`src/rtl/path_output_fifo_pkg.sv`:
```
// Shared types and constants for the path-node output FIFO.
// Build option: PATH_FIFO_DROP_CNT_EN adds a saturating dropped-push counter.
package path_output_fifo_pkg;

    typedef enum logic [1:0] {
        ST_IDLE    = 2'd0,
        ST_COLLECT = 2'd1,
        ST_DRAIN   = 2'd2
    } state_e;

    localparam logic [31:0] DEF_DATA_ADR = 32'h0200_0000;
    localparam logic [31:0] DEF_END_ADR  = 32'h0200_0008;
    localparam int          ENTRY_W      = 9;

    typedef struct packed {
        logic       last;
        logic [7:0] node;
    } entry_t;

    function automatic logic [7:0] sat_inc8(input logic [7:0] v);
        return (v == 8'hFF) ? v : v + 8'd1;
    endfunction

endpackage

```
`src/rtl/path_output_fifo_mem.sv`:
```
// Purpose: DEPTH x W register array, one write port, combinational head read.
// Latency: write visible on the read port the cycle after the write edge.
// Backpressure: none; the controller decides when to write.
module path_fifo_mem #(
    parameter int DEPTH = 8,
    parameter int W     = 9
) (
    input  logic                     clk,
    input  logic                     i_we,
    input  logic [$clog2(DEPTH)-1:0] i_waddr,
    input  logic [W-1:0]             i_wdata,
    input  logic [$clog2(DEPTH)-1:0] i_raddr,
    output logic [W-1:0]             o_rdata
);

    logic [W-1:0] r_mem [DEPTH];

    always_ff @(posedge clk) begin
        if (i_we) begin
            r_mem[i_waddr] <= i_wdata;
        end
    end

    assign o_rdata = r_mem[i_raddr];

endmodule

```
`src/rtl/path_output_fifo.sv`:
```
// Purpose: captures CPU path-node MMIO stores into a FWFT FIFO for a consumer.
// Latency: out_valid one cycle after a push into empty; backpressure via out_ready, drops+overflow when full.
// Option: PATH_FIFO_DROP_CNT_EN adds output drop_cnt.
module path_output_fifo
    import path_output_fifo_pkg::*;
#(
    parameter int          DEPTH    = 8,
    parameter logic [31:0] DATA_ADR = DEF_DATA_ADR,
    parameter logic [31:0] END_ADR  = DEF_END_ADR
) (
    input  logic                     clk,
    input  logic                     reset_n,
    input  logic                     cpu_reset,
    input  logic                     MemWrite,
    input  logic [31:0]              DataAdr,
    input  logic [31:0]              WriteData,
    output logic                     out_valid,
    output logic [7:0]               out_data,
    output logic                     out_last,
    input  logic                     out_ready,
    output logic [$clog2(DEPTH):0]   count,
    output logic                     busy,
`ifdef PATH_FIFO_DROP_CNT_EN
    output logic [7:0]               drop_cnt,
`endif
    output logic                     overflow
);

    localparam int PTR_W = $clog2(DEPTH);
    localparam int CNT_W = $clog2(DEPTH) + 1;

    // Async assert, two-flop synchronous release of the internal reset.
    logic [1:0] r_rst_sync;
    logic       w_rst_n;

    always_ff @(posedge clk or negedge reset_n) begin
        if (!reset_n) begin
            r_rst_sync <= 2'b00;
        end else begin
            r_rst_sync <= {r_rst_sync[0], 1'b1};
        end
    end

    assign w_rst_n = r_rst_sync[1];

    state_e             r_state;
    logic               r_busy;
    logic               r_overflow;
    logic               r_cpu_reset_q;
    logic               r_end_dropped;
    logic [PTR_W-1:0]   r_wr_ptr;
    logic [PTR_W-1:0]   r_rd_ptr;
    logic [CNT_W-1:0]   r_count;
`ifdef PATH_FIFO_DROP_CNT_EN
    logic [7:0]         r_drop_cnt;
`endif

    logic               w_hit_data;
    logic               w_hit_end;
    logic               w_push_req;
    logic               w_full;
    logic               w_valid;
    logic               w_pop;
    logic               w_push;
    logic               w_drop;
    logic [CNT_W-1:0]   w_count_nxt;
    entry_t             w_wr_entry;
    entry_t             w_head;
    logic [ENTRY_W-1:0] w_head_raw;
    logic               w_unused_wdata;

    assign w_hit_data  = (DataAdr == DATA_ADR);
    assign w_hit_end   = (DataAdr == END_ADR);
    assign w_push_req  = MemWrite && !cpu_reset && (r_state == ST_COLLECT)
                         && (w_hit_data || w_hit_end);
    assign w_full      = (r_count == CNT_W'(DEPTH));
    assign w_valid     = (r_count != '0);
    assign w_pop       = w_valid && out_ready;
    // A pop frees the slot in the same edge, so a full FIFO still accepts.
    assign w_push      = w_push_req && (!w_full || w_pop);
    assign w_drop      = w_push_req && w_full && !w_pop;
    assign w_count_nxt = r_count + CNT_W'(w_push) - CNT_W'(w_pop);

    assign w_wr_entry.last = w_hit_end;
    assign w_wr_entry.node = WriteData[7:0];
    assign w_unused_wdata  = ^WriteData[31:8];

    path_fifo_mem #(
        .DEPTH (DEPTH),
        .W     (ENTRY_W)
    ) u_mem (
        .clk     (clk),
        .i_we    (w_push),
        .i_waddr (r_wr_ptr),
        .i_wdata (w_wr_entry),
        .i_raddr (r_rd_ptr),
        .o_rdata (w_head_raw)
    );

    assign w_head = entry_t'(w_head_raw);

    always_ff @(posedge clk or negedge w_rst_n) begin
        if (!w_rst_n) begin
            r_state       <= ST_IDLE;
            r_busy        <= 1'b0;
            r_overflow    <= 1'b0;
            r_cpu_reset_q <= 1'b1;
            r_end_dropped <= 1'b0;
            r_wr_ptr      <= '0;
            r_rd_ptr      <= '0;
            r_count       <= '0;
`ifdef PATH_FIFO_DROP_CNT_EN
            r_drop_cnt    <= 8'd0;
`endif
        end else begin
            r_cpu_reset_q <= cpu_reset;
            if (cpu_reset) begin
                r_state       <= ST_IDLE;
                r_busy        <= 1'b0;
                r_end_dropped <= 1'b0;
                r_wr_ptr      <= '0;
                r_rd_ptr      <= '0;
                r_count       <= '0;
            end else begin
                if (w_push) begin
                    r_wr_ptr <= r_wr_ptr + PTR_W'(1);
                end
                if (w_pop) begin
                    r_rd_ptr <= r_rd_ptr + PTR_W'(1);
                end
                r_count <= w_count_nxt;
                if (w_drop) begin
                    r_overflow <= 1'b1;
`ifdef PATH_FIFO_DROP_CNT_EN
                    r_drop_cnt <= sat_inc8(r_drop_cnt);
`endif
                end
                case (r_state)
                    ST_IDLE: begin
                        // cpu_reset is low here, so a high last sample is the falling edge.
                        if (r_cpu_reset_q) begin
                            r_state       <= ST_COLLECT;
                            r_busy        <= 1'b1;
                            r_overflow    <= 1'b0;
                            r_end_dropped <= 1'b0;
`ifdef PATH_FIFO_DROP_CNT_EN
                            r_drop_cnt    <= 8'd0;
`endif
                        end
                    end
                    ST_COLLECT: begin
                        if (w_hit_end && (w_push || w_drop)) begin
                            r_state       <= ST_DRAIN;
                            r_end_dropped <= w_drop;
                        end
                    end
                    ST_DRAIN: begin
                        if ((w_pop && w_head.last) ||
                            (r_end_dropped && (w_count_nxt == '0))) begin
                            r_state <= ST_IDLE;
                            r_busy  <= 1'b0;
                        end
                    end
                    default: begin
                        r_state <= ST_IDLE;
                        r_busy  <= 1'b0;
                    end
                endcase
            end
        end
    end

    assign out_valid = w_valid;
    assign out_data  = w_valid ? w_head.node : 8'd0;
    assign out_last  = w_valid && w_head.last;
    assign count     = r_count;
    assign busy      = r_busy;
    assign overflow  = r_overflow;
`ifdef PATH_FIFO_DROP_CNT_EN
    assign drop_cnt  = r_drop_cnt;
`endif

endmodule

```
`config.mk`:
```
export PLATFORM = ihp-sg13g2
export DESIGN_NAME = path_output_fifo
export DESIGN_NICKNAME = d
export VERILOG_FILES = /design/src/rtl/path_output_fifo_pkg.sv /design/src/rtl/path_output_fifo_mem.sv /design/src/rtl/path_output_fifo.sv
export SDC_FILE = /design/constraint.sdc
export NUM_CORES = 1
export LEC_CHECK = 0
export BUFFER_PORTS_ARGS = -buffer_cell sg13g2_buf_2
export CAP_MARGIN = 10
export CORE_ASPECT_RATIO = 2
export CORE_MARGIN = 20
export CORE_UTILIZATION = 45
export DETAILED_ROUTE_END_ITERATION = 12
export PLACE_DENSITY_LB_ADDON = 0.15
export SLEW_MARGIN = 20
export SYNTH_ARGS = -nofsm -noshare
export SYNTH_HDL_FRONTEND = slang
export SYNTH_HIERARCHICAL = 1
export SYNTH_SLANG_ARGS = --single-unit
```
`constraint.sdc`:
```
create_clock -name clk -period 2.2 [get_ports clk]
set_input_delay 0.44 -clock clk [delete_from_list [all_inputs] [get_ports clk]]
set_output_delay 0.44 -clock clk [all_outputs]
set_load 0.1 [all_outputs]
```
* After elaboration in Yosys (flattened, before gate mapping)
Memory sizes are Yosys's and may differ from the RTL's.
Cells that the tools add are included.
** Operators by class
- $add $sub $neg :: 4
- Equality and inequality tests :: 9
- Muxes and demuxes :: 24
- Reduce and logical (&&, ||, !) cells :: 27
** Operators by type and width (count)
- $eq A32 B26 Y1 const B :: 2
- $mux W3 :: 4
- $logic_and A1 B1 Y1 :: 11
- $mux W1 :: 11
- $reduce_and A3 Y1 :: 3
- $mux W2 :: 4
- $mux W8 :: 1
- $add A3 B1 Y3 const B :: 2
- $ne A3 B3 Y1 const B :: 2
- $pmux W2 S3 :: 1
- $add A4 B1 Y4 :: 1
- $eq A4 B4 Y1 const B :: 1
- $logic_not A4 Y1 :: 1
- $logic_or A1 B1 Y1 :: 4
- $mux W4 :: 1
- $reduce_bool A2 Y1 :: 2
- $reduce_bool A4 Y1 :: 1
- $sub A4 B1 Y4 :: 1
- $logic_not A1 Y1 :: 3
- $ne A3 B2 Y1 const B :: 1
- $pmux W1 S3 :: 1
- $reduce_bool A3 Y1 :: 1
- $eq A2 B1 Y1 const B :: 1
- $eq A2 B2 Y1 const B :: 1
- other kinds (3) :: 3
** Word-level totals
- Register bits after elaboration :: 18
- RAM bits :: 72
- Input bits :: 69
- Output and inout port bits :: 16
- Memories kept :: 1
** Memory list
- u_mem.r_mem :: depth 8, bits a word 9, rd ports 1, clocked after Yosys merged registers in 0, write ports 1, RTL line path_output_fifo_mem.sv:16 : logic [W-1:0] r_mem [DEPTH];

* Logic depth before layout (Yosys ltp)
Gate-level depths: netlist of the first run.
- Depth in word-level cells :: 13
- Mapped depth :: 9
- Depth with buffers taken out :: 7

* By module
Netlist of the first run, hierarchy kept.
** Modules (own cells, without submodules)
- path_fifo_mem :: instances 1, cells an instance 199, area an instance 6054.7 um2
- path_output_fifo :: instances 1, cells an instance 136, area an instance 2119.2 um2

* Least setup slack after synthesis of the first run
Ideal clock, no wire load.
- Path type :: register to output
- Start :: register r_count[0], in the netlist count[0]
- End :: output out_data[0]
- Arrival time :: 1537 ps
- Setup slack :: 223 ps
- Stages on the path, launching flop included :: 5
- Buffers on the path :: 2
- Cells stage by stage :: dfrbpq_1 -> buf_1 -> nor4_1 -> buf_1 -> nor2b_1
** Between the ends
- Longest elaborated chain between the ends :: 2
** RTL lines
- start: declaration :: RTL line path_output_fifo.sv:53 : logic [CNT_W-1:0] r_count;
- start signal: assignment :: RTL line path_output_fifo.sv:131 : r_count <= w_count_nxt;
- $reduce_bool A4 Y1 :: RTL line path_output_fifo.sv:77 : assign w_valid = (r_count != '0);
- $mux W8 :: RTL line path_output_fifo.sv:174 : assign out_data = w_valid ? w_head.node : 8'd0;
- end: declaration :: RTL line path_output_fifo.sv:18 : output logic [7:0] out_data,
No other way between the ends.

==> results.toml, run 1 <==
[setup_path]
regToRegSetupSlack_ns = 0.48
worst_path_largest_cell_delay_ns = 0.29
path_class = "reg -> out"
r2r-end = "u_mem/r_mem[3][7]"
critical_path_required_ns = 1.76
crit_arrival_ns = 1.54
crit_path_top_delay_cell = "mux4_1"
critPathLaunchType = "flip-flop"
crit_path_cell_trace = "buf_2 > mux4_1 > mux2_1 > nor2b_1 > buf_2"
end_kind = "output pin"
r2r_start = "r_state[1]"
cp_common_cell = "buf_2"
rr_worst_depth = 8
worstPathMaxFanout = 8

[placement]
place_inst = 478
gp_congestion = 0.475
io_buffers = 60
hpwl_microns = 11400
postPlaceCellArea_sq_um = 9150

[global_route]
top_usage_layer = "Metal2"
grt_pass1_vias = 3155
antenna_found_initial = 0
metal3_usage = 0.0972
use_metal4 = 0.000728
grt.total_usage = 0.0668
grt_max_degree = 17
grt_overflow = 0
grt_pass1_wl_microns = 22400
use_metal2 = 0.177

[synth]
yosys_register_bits = 90
yosys-top-cells-count = "dfrbpq_1 (90), mux2_1 (82), nor2_1 (27)"
synth_most_common_cell = "dfrbpq_1"
ys_warn_count = 4
synth.area.top_cells = "dfrbpq_1 (54%), mux2_1 (18%), mux4_1 (8.4%)"
synth.distinct_cells = 34
dominantRegCellSynth = "dfrbpq_1"
synth_top_area_share = 0.539
synth_area_sq_um = 8170
synth.largest_area_cell = "dfrbpq_1"
ys_seq_area_frac = 0.539
synthCells = 335
avgSynthCellArea_sq_um = 24.4

[floorplanning]
dieHeight_microns = 231
fp-row-count = 49
start_util = 0.464
ios = 85
die_w_microns = 135
core_sq_um = 17600
die_area_sq_um = 31200
n_tap_cell = 0

[cts]
numCtsBuffers = 17
ctsResizeCount = 0
path_clk_slew_ns = 0.03
cts_tree = "built"
numClockSinks = 90
root_buffer = "buf_8"
clk_path_buf_depth = 2
hold_buffers = 0
htreeDepth = 4
cts_setup_buffers = 0
clkLatencyLatePin_ns = 0.30

[min_path]
hold_depth = 0
hold_class = "reg -> reg"
hp-start = "r_rst_sync[0]"
hold-path-endpoint = "r_rst_sync[1]"

[route]
vias = 3005
drc = 0
wl_per_cell_microns = 29.3
first_pass_iters = 4
antenna_left = 0
wl_microns = 14700
first_iter_violations = 105
avgViaCountPerCell = 6.00

[power]
fin_total_pwr_w = 0.00410
p_per_area_nw_per_um2 = 413
ir_worst_vdd_uv = 3580
cellLeakagePower_nw = 538

[timing]
slew_violations = 0
tns_ns = 0
timing_hold_violations_final = 0
min_period_over_period = 0.899
fmax_mhz = 506
setup_violations = 0
drv_fanout = 1
layout_min_cycle_time_ns = 1.98
hold-worst-slack_ns = 0.192
rsz0062_at_grt = "false"
tightestPinTransition_ns = 0.320
max_slew_margin = 0.873
clock_skew_ns = 0.00836

[cells_and_area]
antenna_cells = 0
syn2layout_area_growth_pct = 21.6
design_area_sq_um = 9940
nNetsFinal = 566
layout-drive-gt1-share = 0.186
stdcell_count = 501

[status]
failed_checks = "max-fanout violations"
status = "finished, violations left"

[job]
maxCapViolations = 0
-- worst max-delay path by stage --
stage                      startpoint                end  slack [ns]  cells past startpoint
final                     r_rd_ptr[2]        out_data[6]        0.22                      5
after global routing      r_rd_ptr[2]        out_data[0]        0.14                      5
after CTS                 r_rd_ptr[2]        out_data[6]        0.19                      5
after detailed placement    cpu_reset  u_mem/r_mem[6][5]        0.15                      9
after global placement      cpu_reset  u_mem/r_mem[5][1]        0.14                      9
after floorplan              count[0]        out_data[0]        0.22                      4
-- cells by family (layout without fill, tap and decap cells) --
family	Yosys count	count (layout)	synth area share
buf+inv	23	118	0.0404
flops	90	90	0.539
other cells	2	73	0.00178
xor+xnor	9	9	0.0160
mux	101	101	0.268
simple gates	96	96	0.116
compound gates	14	14	0.0184
-- where the power goes --
part / internal [W] / switching (W) / total (W)
sequential: 0.00224 / 0.0000143 / 0.00226
clock: 0.00110 / 0.000497 / 0.00159
combinational: 0.0000832 / 0.000170 / 0.000253
total: 0.00342 / 0.000681 / 0.00410
-- metal layers --
metal	routed length, microns	vias up
Metal1	-	1560
Metal2	8010	1383
Metal3	6220	62
Metal4	454	0
Metal5	0	-
-- state kept, by name, summed over array words and instances (netlist names) --
name,cells
u_mem/r_mem,72
count,4
r_rd_ptr,3
r_wr_ptr,3
r_rst_sync,2
r_state,2
busy,1
overflow,1
r_cpu_reset_q,1
r_end_dropped,1
-- cell type report --
type	instances	area, sq um
clock buffer	17	749
clock inverter	6	32.7
fill	919	7670
inverter	5	27.2
multi-input combinational	220	3420
sequential	90	4410
tie	73	530
timing repair buffer	90	767
-- metrics by stage --
step / util / setup slack, ns
floorplan: - / 0.223
CTS: 0.564 / 0.188
detailed placement: 0.520 / 0.150
finish: 0.564 / 0.222
global placement: 0.520 / 0.139
global route: 0.564 / 0.137
-- critical path, delay by kind of cell (launching register included) --
family	cells	cell delay (ns)
muxes	2	0.41
buffers and inverters	2	0.47
and+or+nand+nor	1	0.09
DFF	1	0.28
-- layout by cell type (no fill, tap or decap) --
master and n:
a21oi_1 6, a21oi_2 1, a221oi_1 3, a22oi_1 1, and2_1 8, and4_1 1
buf_1 27, buf_16 16, buf_2 63, buf_8 1, dfrbpq_1 90, inv_1 11
mux2_1 82, mux2_2 1, mux4_1 18, nand2_1 10, nand2_2 1, nand2b_1 5
nand2b_2 1, nand3_1 5, nand3b_1 2, nand4_1 4, nor2_1 27, nor2b_1 13
nor3_1 3, nor3_2 2, nor4_1 4, nor4_2 7, o21ai_1 3, or2_1 2
or3_1 1, tiehi 73, xnor2_1 3, xor2_1 6
Power figures use the tool's default switching activity.
==> run 2: changes to the inputs <==
- BUFFER_PORTS_ARGS: -buffer_cell sg13g2_buf_2 -> not set
- DONT_BUFFER_PORTS: not set -> 1
==> run 2 against run 1 <==
Net effect:
- the flow still finishes with violations (max-fanout violations)
- combinational power fell by 21%
- core utilization fell by 1.8 points
- maximum frequency rose by 1.3%
- sequential cell count did not move
- first-iteration DRC count rose by 64%
- sequential share of layout area rose by 1.5 points
- critical path type unchanged
==> results.toml, run 2 (synthesis gave the netlist of run 1 again) <==
[cells_and_area]
design_area_sq_um = 9610
nFillCells = 902
fin_util = 0.546
antenna_cells = 0
layout_commonest_cell = "dfrbpq_1"
nNetsFinal = 516
regMostFlops = "u_mem/r_mem"
seq_area_sq_um = 4410
multiInputGateArea_sq_um = 3420
syn2layout_area_growth_pct = 17.6
layout_common_cells = "dfrbpq_1 (90), mux2_1 (82), tiehi (73), nor2_1 (27), buf_1 (20)"
stdcell_count = 451
layout-drive-gt1-share = 0.111
largest_register_ff_count = 72

[cts]
clk_path_buf_depth = 2
clkLatencyLatePin_ns = 0.30
ctsResizeCount = 0
numCtsBuffers = 17
path_clk_slew_ns = 0.03
cts_setup_buffers = 0
htreeDepth = 4
root_buffer = "buf_8"
cts_tree = "built"
hold_buffers = 0
numClockSinks = 90

[setup_path]
critPathLaunchType = "flip-flop"
r2r_start = "r_state[1]"
worstPathMaxFanout = 8
worst_path_largest_cell_delay_ns = 0.27
regToRegSetupSlack_ns = 0.50
end_kind = "output pin"
crit_arrival_ns = 1.51
critical_path_required_ns = 1.76
crit_path_cell_trace = "buf_1 > nor4_1 > buf_1 > buf_1 > nor2b_1 > buf_2"
setup.worst_path.start = "count[1]"
crit_path_top_delay_cell = "buf_1"
cp_common_cell = "buf_1"
path_class = "reg -> out"
rr_worst_depth = 8

[power]
cellLeakagePower_nw = 562
p_per_area_nw_per_um2 = 422
ir_worst_vdd_uv = 3190

[floorplanning]
dieHeight_microns = 231
core_sq_um = 17600
die_area_sq_um = 31200
fp-row-count = 49
n_tap_cell = 0
ios = 85
die_w_microns = 135
start_util = 0.464

[status]
failed_checks = "max-fanout violations"
status = "finished, violations left"

[route]
first_iter_violations = 172
avgViaCountPerCell = 6.15
wl_per_cell_microns = 31.1
antenna_left = 0
vias = 2774
wl_microns = 14000
first_pass_iters = 4
drc = 0

[global_route]
grt.total_usage = 0.0642
antenna_found_initial = 0
grt_pass1_vias = 2924
grt_overflow = 0
grt_pass1_wl_microns = 21300
grt_max_degree = 17

[placement]
hpwl_microns = 10600
postPlaceCellArea_sq_um = 8830
gp_congestion = 0.499
place_inst = 428
io_buffers = 0

[min_path]
hp-start = "cpu_reset"
hold_class = "in -> reg"
hold_depth = 1

[job]
maxCapViolations = 0

[timing]
timing_hold_violations_final = 0
fmax_mhz = 512
min_period_over_period = 0.888
slew_violations = 0
rsz0062_at_grt = "false"
tightestPinTransition_ns = 0.546
layout_min_cycle_time_ns = 1.95
setup_violations = 0
tns_ns = 0
drv_fanout = 1
clock_skew_ns = 0.00704
max_slew_margin = 0.782
-- run 2: where the power goes --
part           switching (W)  internal, W
Clock               0.000492      0.00110
Combinational       0.000139    0.0000596
Sequential         0.0000275      0.00224
-- run 2: cell type report --
cell class                      count  share of cell area
Sequential cell                    90               0.459
Inverter                            5             0.00283
Multi-Input combinational cell    220               0.356
Timing Repair Buffer               40              0.0462
Tie cell                           73              0.0551
Clock inverter                      6             0.00340
Clock buffer                       17              0.0780
-- run 2: through the flow --
step                      hold slack (ns)  setup WS, ns  total power (W)
after global placement              0.189         0.196          0.00249
final                               0.198         0.247          0.00406
after floorplan                     0.184         0.223          0.00244
after CTS                           0.183         0.201          0.00409
after global routing                0.163        0.0962          0.00417
after detailed placement            0.189         0.186          0.00249
-- run 2: routing by layer --
layer	wire length [microns]	up-vias	GRT usage
Metal3	6180	32	0.0972
Metal1	-	1465	-
Metal2	7710	1274	0.166
Metal5	11	-	0
Metal4	123	3	0
-- run 2: path summary, 6_finish.rpt --
check                                    endpoint
worst max-delay path                  out_data[3]
worst min-delay path                     count[2]
worst max register to register  u_mem/r_mem[2][4]
worst min register to register      r_rst_sync[1]
max in group asynchronous             r_wr_ptr[1]
min in group asynchronous           r_rst_sync[1]
-- run 2: critical path: cells and delay by family (launching register included) --
| kind | cells | cell delay [ns] |
|---|---|---|
| flip-flops | 1 | 0.17 |
| AND/OR/NAND/NOR | 2 | 0.26 |
| buffers and inverters | 4 | 0.79 |
==> run 3: changes to the inputs <==
- GPL_TIMING_DRIVEN: not set -> 0
- PLACE_DENSITY_LB_ADDON: 0.15 -> not set
==> run 3 against run 2 <==
Net effect:
- sequential cell count stayed put
- highest routed layer is now Metal4
- die area stayed put
- the run still ends with max-fanout violations unresolved
- clock power is essentially flat
- total power increased by 0.75%
- first-iteration DRC count grew 19%
- core utilization up 0.69 points
- critical path type unchanged
==> results.toml, run 3 (synthesis gave the netlist of run 1 again) <==
[status]
status = "finished, violations left"
failed_checks = "max-fanout violations"

[floorplanning]
dieHeight_microns = 231
core_sq_um = 17600
fp-row-count = 49
die_area_sq_um = 31200
n_tap_cell = 0
ios = 85
start_util = 0.464
die_w_microns = 135

[cells_and_area]
stdcell_count = 449
nFillCells = 884
layout-drive-gt1-share = 0.156
syn2layout_area_growth_pct = 19.1
largest_register_ff_count = 72
layout_commonest_cell = "dfrbpq_1"
antenna_cells = 0
fin_util = 0.553
regMostFlops = "u_mem/r_mem"
layout_common_cells = "dfrbpq_1 (87), mux2_1 (82), tiehi (73), nor2_1 (27)"
nNetsFinal = 514

[global_route]
grt_max_degree = 17
antenna_found_initial = 0
grt_overflow = 0
grt_pass1_vias = 2999
grt.total_usage = 0.0671
grt_pass1_wl_microns = 22200

[route]
vias = 2841
wl_metal3_microns = 6420
route.metal4.wl_microns = 346
wl_metal2_microns = 8070
wl_per_cell_microns = 33.0
first_iter_violations = 204
antenna_left = 0
avgViaCountPerCell = 6.33
drc = 0
wl_microns = 14800
first_pass_iters = 4

[timing]
rsz0062_at_grt = "false"
timing_hold_violations_final = 0
min_period_over_period = 0.942
tightestPinTransition_ns = 0.520
fmax_mhz = 482
layout_setup_ws_ns = 0.127
drv_fanout = 1
layout_min_cycle_time_ns = 2.07
clock_skew_ns = 0.00939
slew_violations = 0
setup_violations = 0
max_slew_margin = 0.793

[power]
switchingPower_w = 0.000676
combinationalPowerShare = 0.050
p_per_area_nw_per_um2 = 420
pwr-share-seq = 0.560
fin_total_pwr_w = 0.00409
ir_worst_vdd_uv = 6060
cellLeakagePower_nw = 557
p_sw_frac = 0.165
clockPowerShare = 0.390
power.internal_w = 0.00341

[placement]
hpwl_microns = 11300
gp_congestion = 0.502
io_buffers = 0
place_inst = 426
post-place-ws_ns = -0.622

[cts]
path_clk_slew_ns = 0.03
clkLatencyLatePin_ns = 0.30
numClockSinks = 90
htreeDepth = 4
cts_setup_buffers = 0
cts_tree = "built"
numCtsBuffers = 17
clk_path_buf_depth = 2
root_buffer = "buf_8"

[setup_path]
end_kind = "output pin"
crit_family = "buffers and inverters"
cp_common_cell = "buf_4"
path_class = "reg -> out"
critPathLaunchType = "flip-flop"
worst_path_largest_cell_delay_ns = 0.40
crit_arrival_ns = 1.63
critical_path_required_ns = 1.76
cp.depth = 7
crit_path_top_delay_cell = "nor2b_2"
worstPathMaxFanout = 8
crit_path_cell_trace = "buf_4 > buf_4 > buf_4 > buf_4 > mux4_1 > mux2_1 > nor2b_2"
rr_worst_depth = 11
worst-path-buf-inv = 4

[job]
maxCapViolations = 0

[min_path]
hold_class = "reg -> reg"
hold_depth = 0
run 3: area by class of cell:
type | instances | area, sq um | area share
Sequential cell | 90 | 4410 | 0.453
Multi-Input combinational cell | 220 | 3450 | 0.355
Clock buffer | 17 | 749 | 0.0770
Tie cell | 73 | 530 | 0.0544
Buffer | 18 | 314 | 0.0322
Timing Repair Buffer | 20 | 212 | 0.0218
Clock inverter | 6 | 32.7 | 0.00336
Inverter | 5 | 29.0 | 0.00298
run 3: routing by layer:
layer / GRT usage / share of wire
Metal2: 0.174 / 0.54
Metal4: 0 / 0.023
Metal5: 0 / 0
Metal3: 0.101 / 0.43
run 3: what timing repair did:
action	in CTS	in global routing
hold buffers	0	0
setup endpoints to repair	42	47
gates resized for setup	23	11
run 3: path summary, 6_finish.rpt:
path / startpoint / to / slack, ns
worst max-delay path: r_rd_ptr[1] / out_last / 0.13
worst min-delay path: r_rst_sync[0] / r_rst_sync[1] / 0.19
worst max register to register: r_state[1] / u_mem/r_mem[7][8] / 0.19
worst min register to register: r_rst_sync[0] / r_rst_sync[1] / 0.19
max in group asynchronous: r_rst_sync[1] / r_rd_ptr[2] / 1.21
min in group asynchronous: reset_n / r_rst_sync[1] / 0.24
run 3: per-stage QoR:
step / cell area, sq um / hold slack [ns] / TNS (ns)
final: 9730 / 0.194 / 0
after global routing: 9730 / 0.201 / 0
after CTS: 9700 / 0.196 / 0
after detailed placement: 8830 / 0.190 / -13.01
after global placement: 8690 / 0.186 / -0.652
after floorplan: 8690 / 0.184 / 0
run 3: power groups by stage:
| stage | sequential, W | clock [W] | combinational [W] |
|---|---|---|---|
| 6_report | 0.00229 | 0.00159 | 0.000205 |
| 3_5_place_dp | 0.00231 | 0 | 0.000186 |
| 5_1_grt | 0.00229 | 0.00168 | 0.000227 |
| 4_1_cts | 0.00229 | 0.00162 | 0.000199 |
| 2_1_floorplan | 0.00230 | 0 | 0.000137 |
| 3_3_place_gp | 0.00231 | 0 | 0.000169 |
run 3: worst reg2reg max path, stage delays in order (launching register included):
cell,delay (ns)
dfrbpq_1,0.20
nor2_1,0.14
nand4_1,0.25
nor3_2,0.15
buf_1,0.22
and2_1,0.15
buf_8,0.09
nand2_2,0.06
or2_1,0.12
buf_4,0.08
buf_1,0.23
mux2_1,0.20
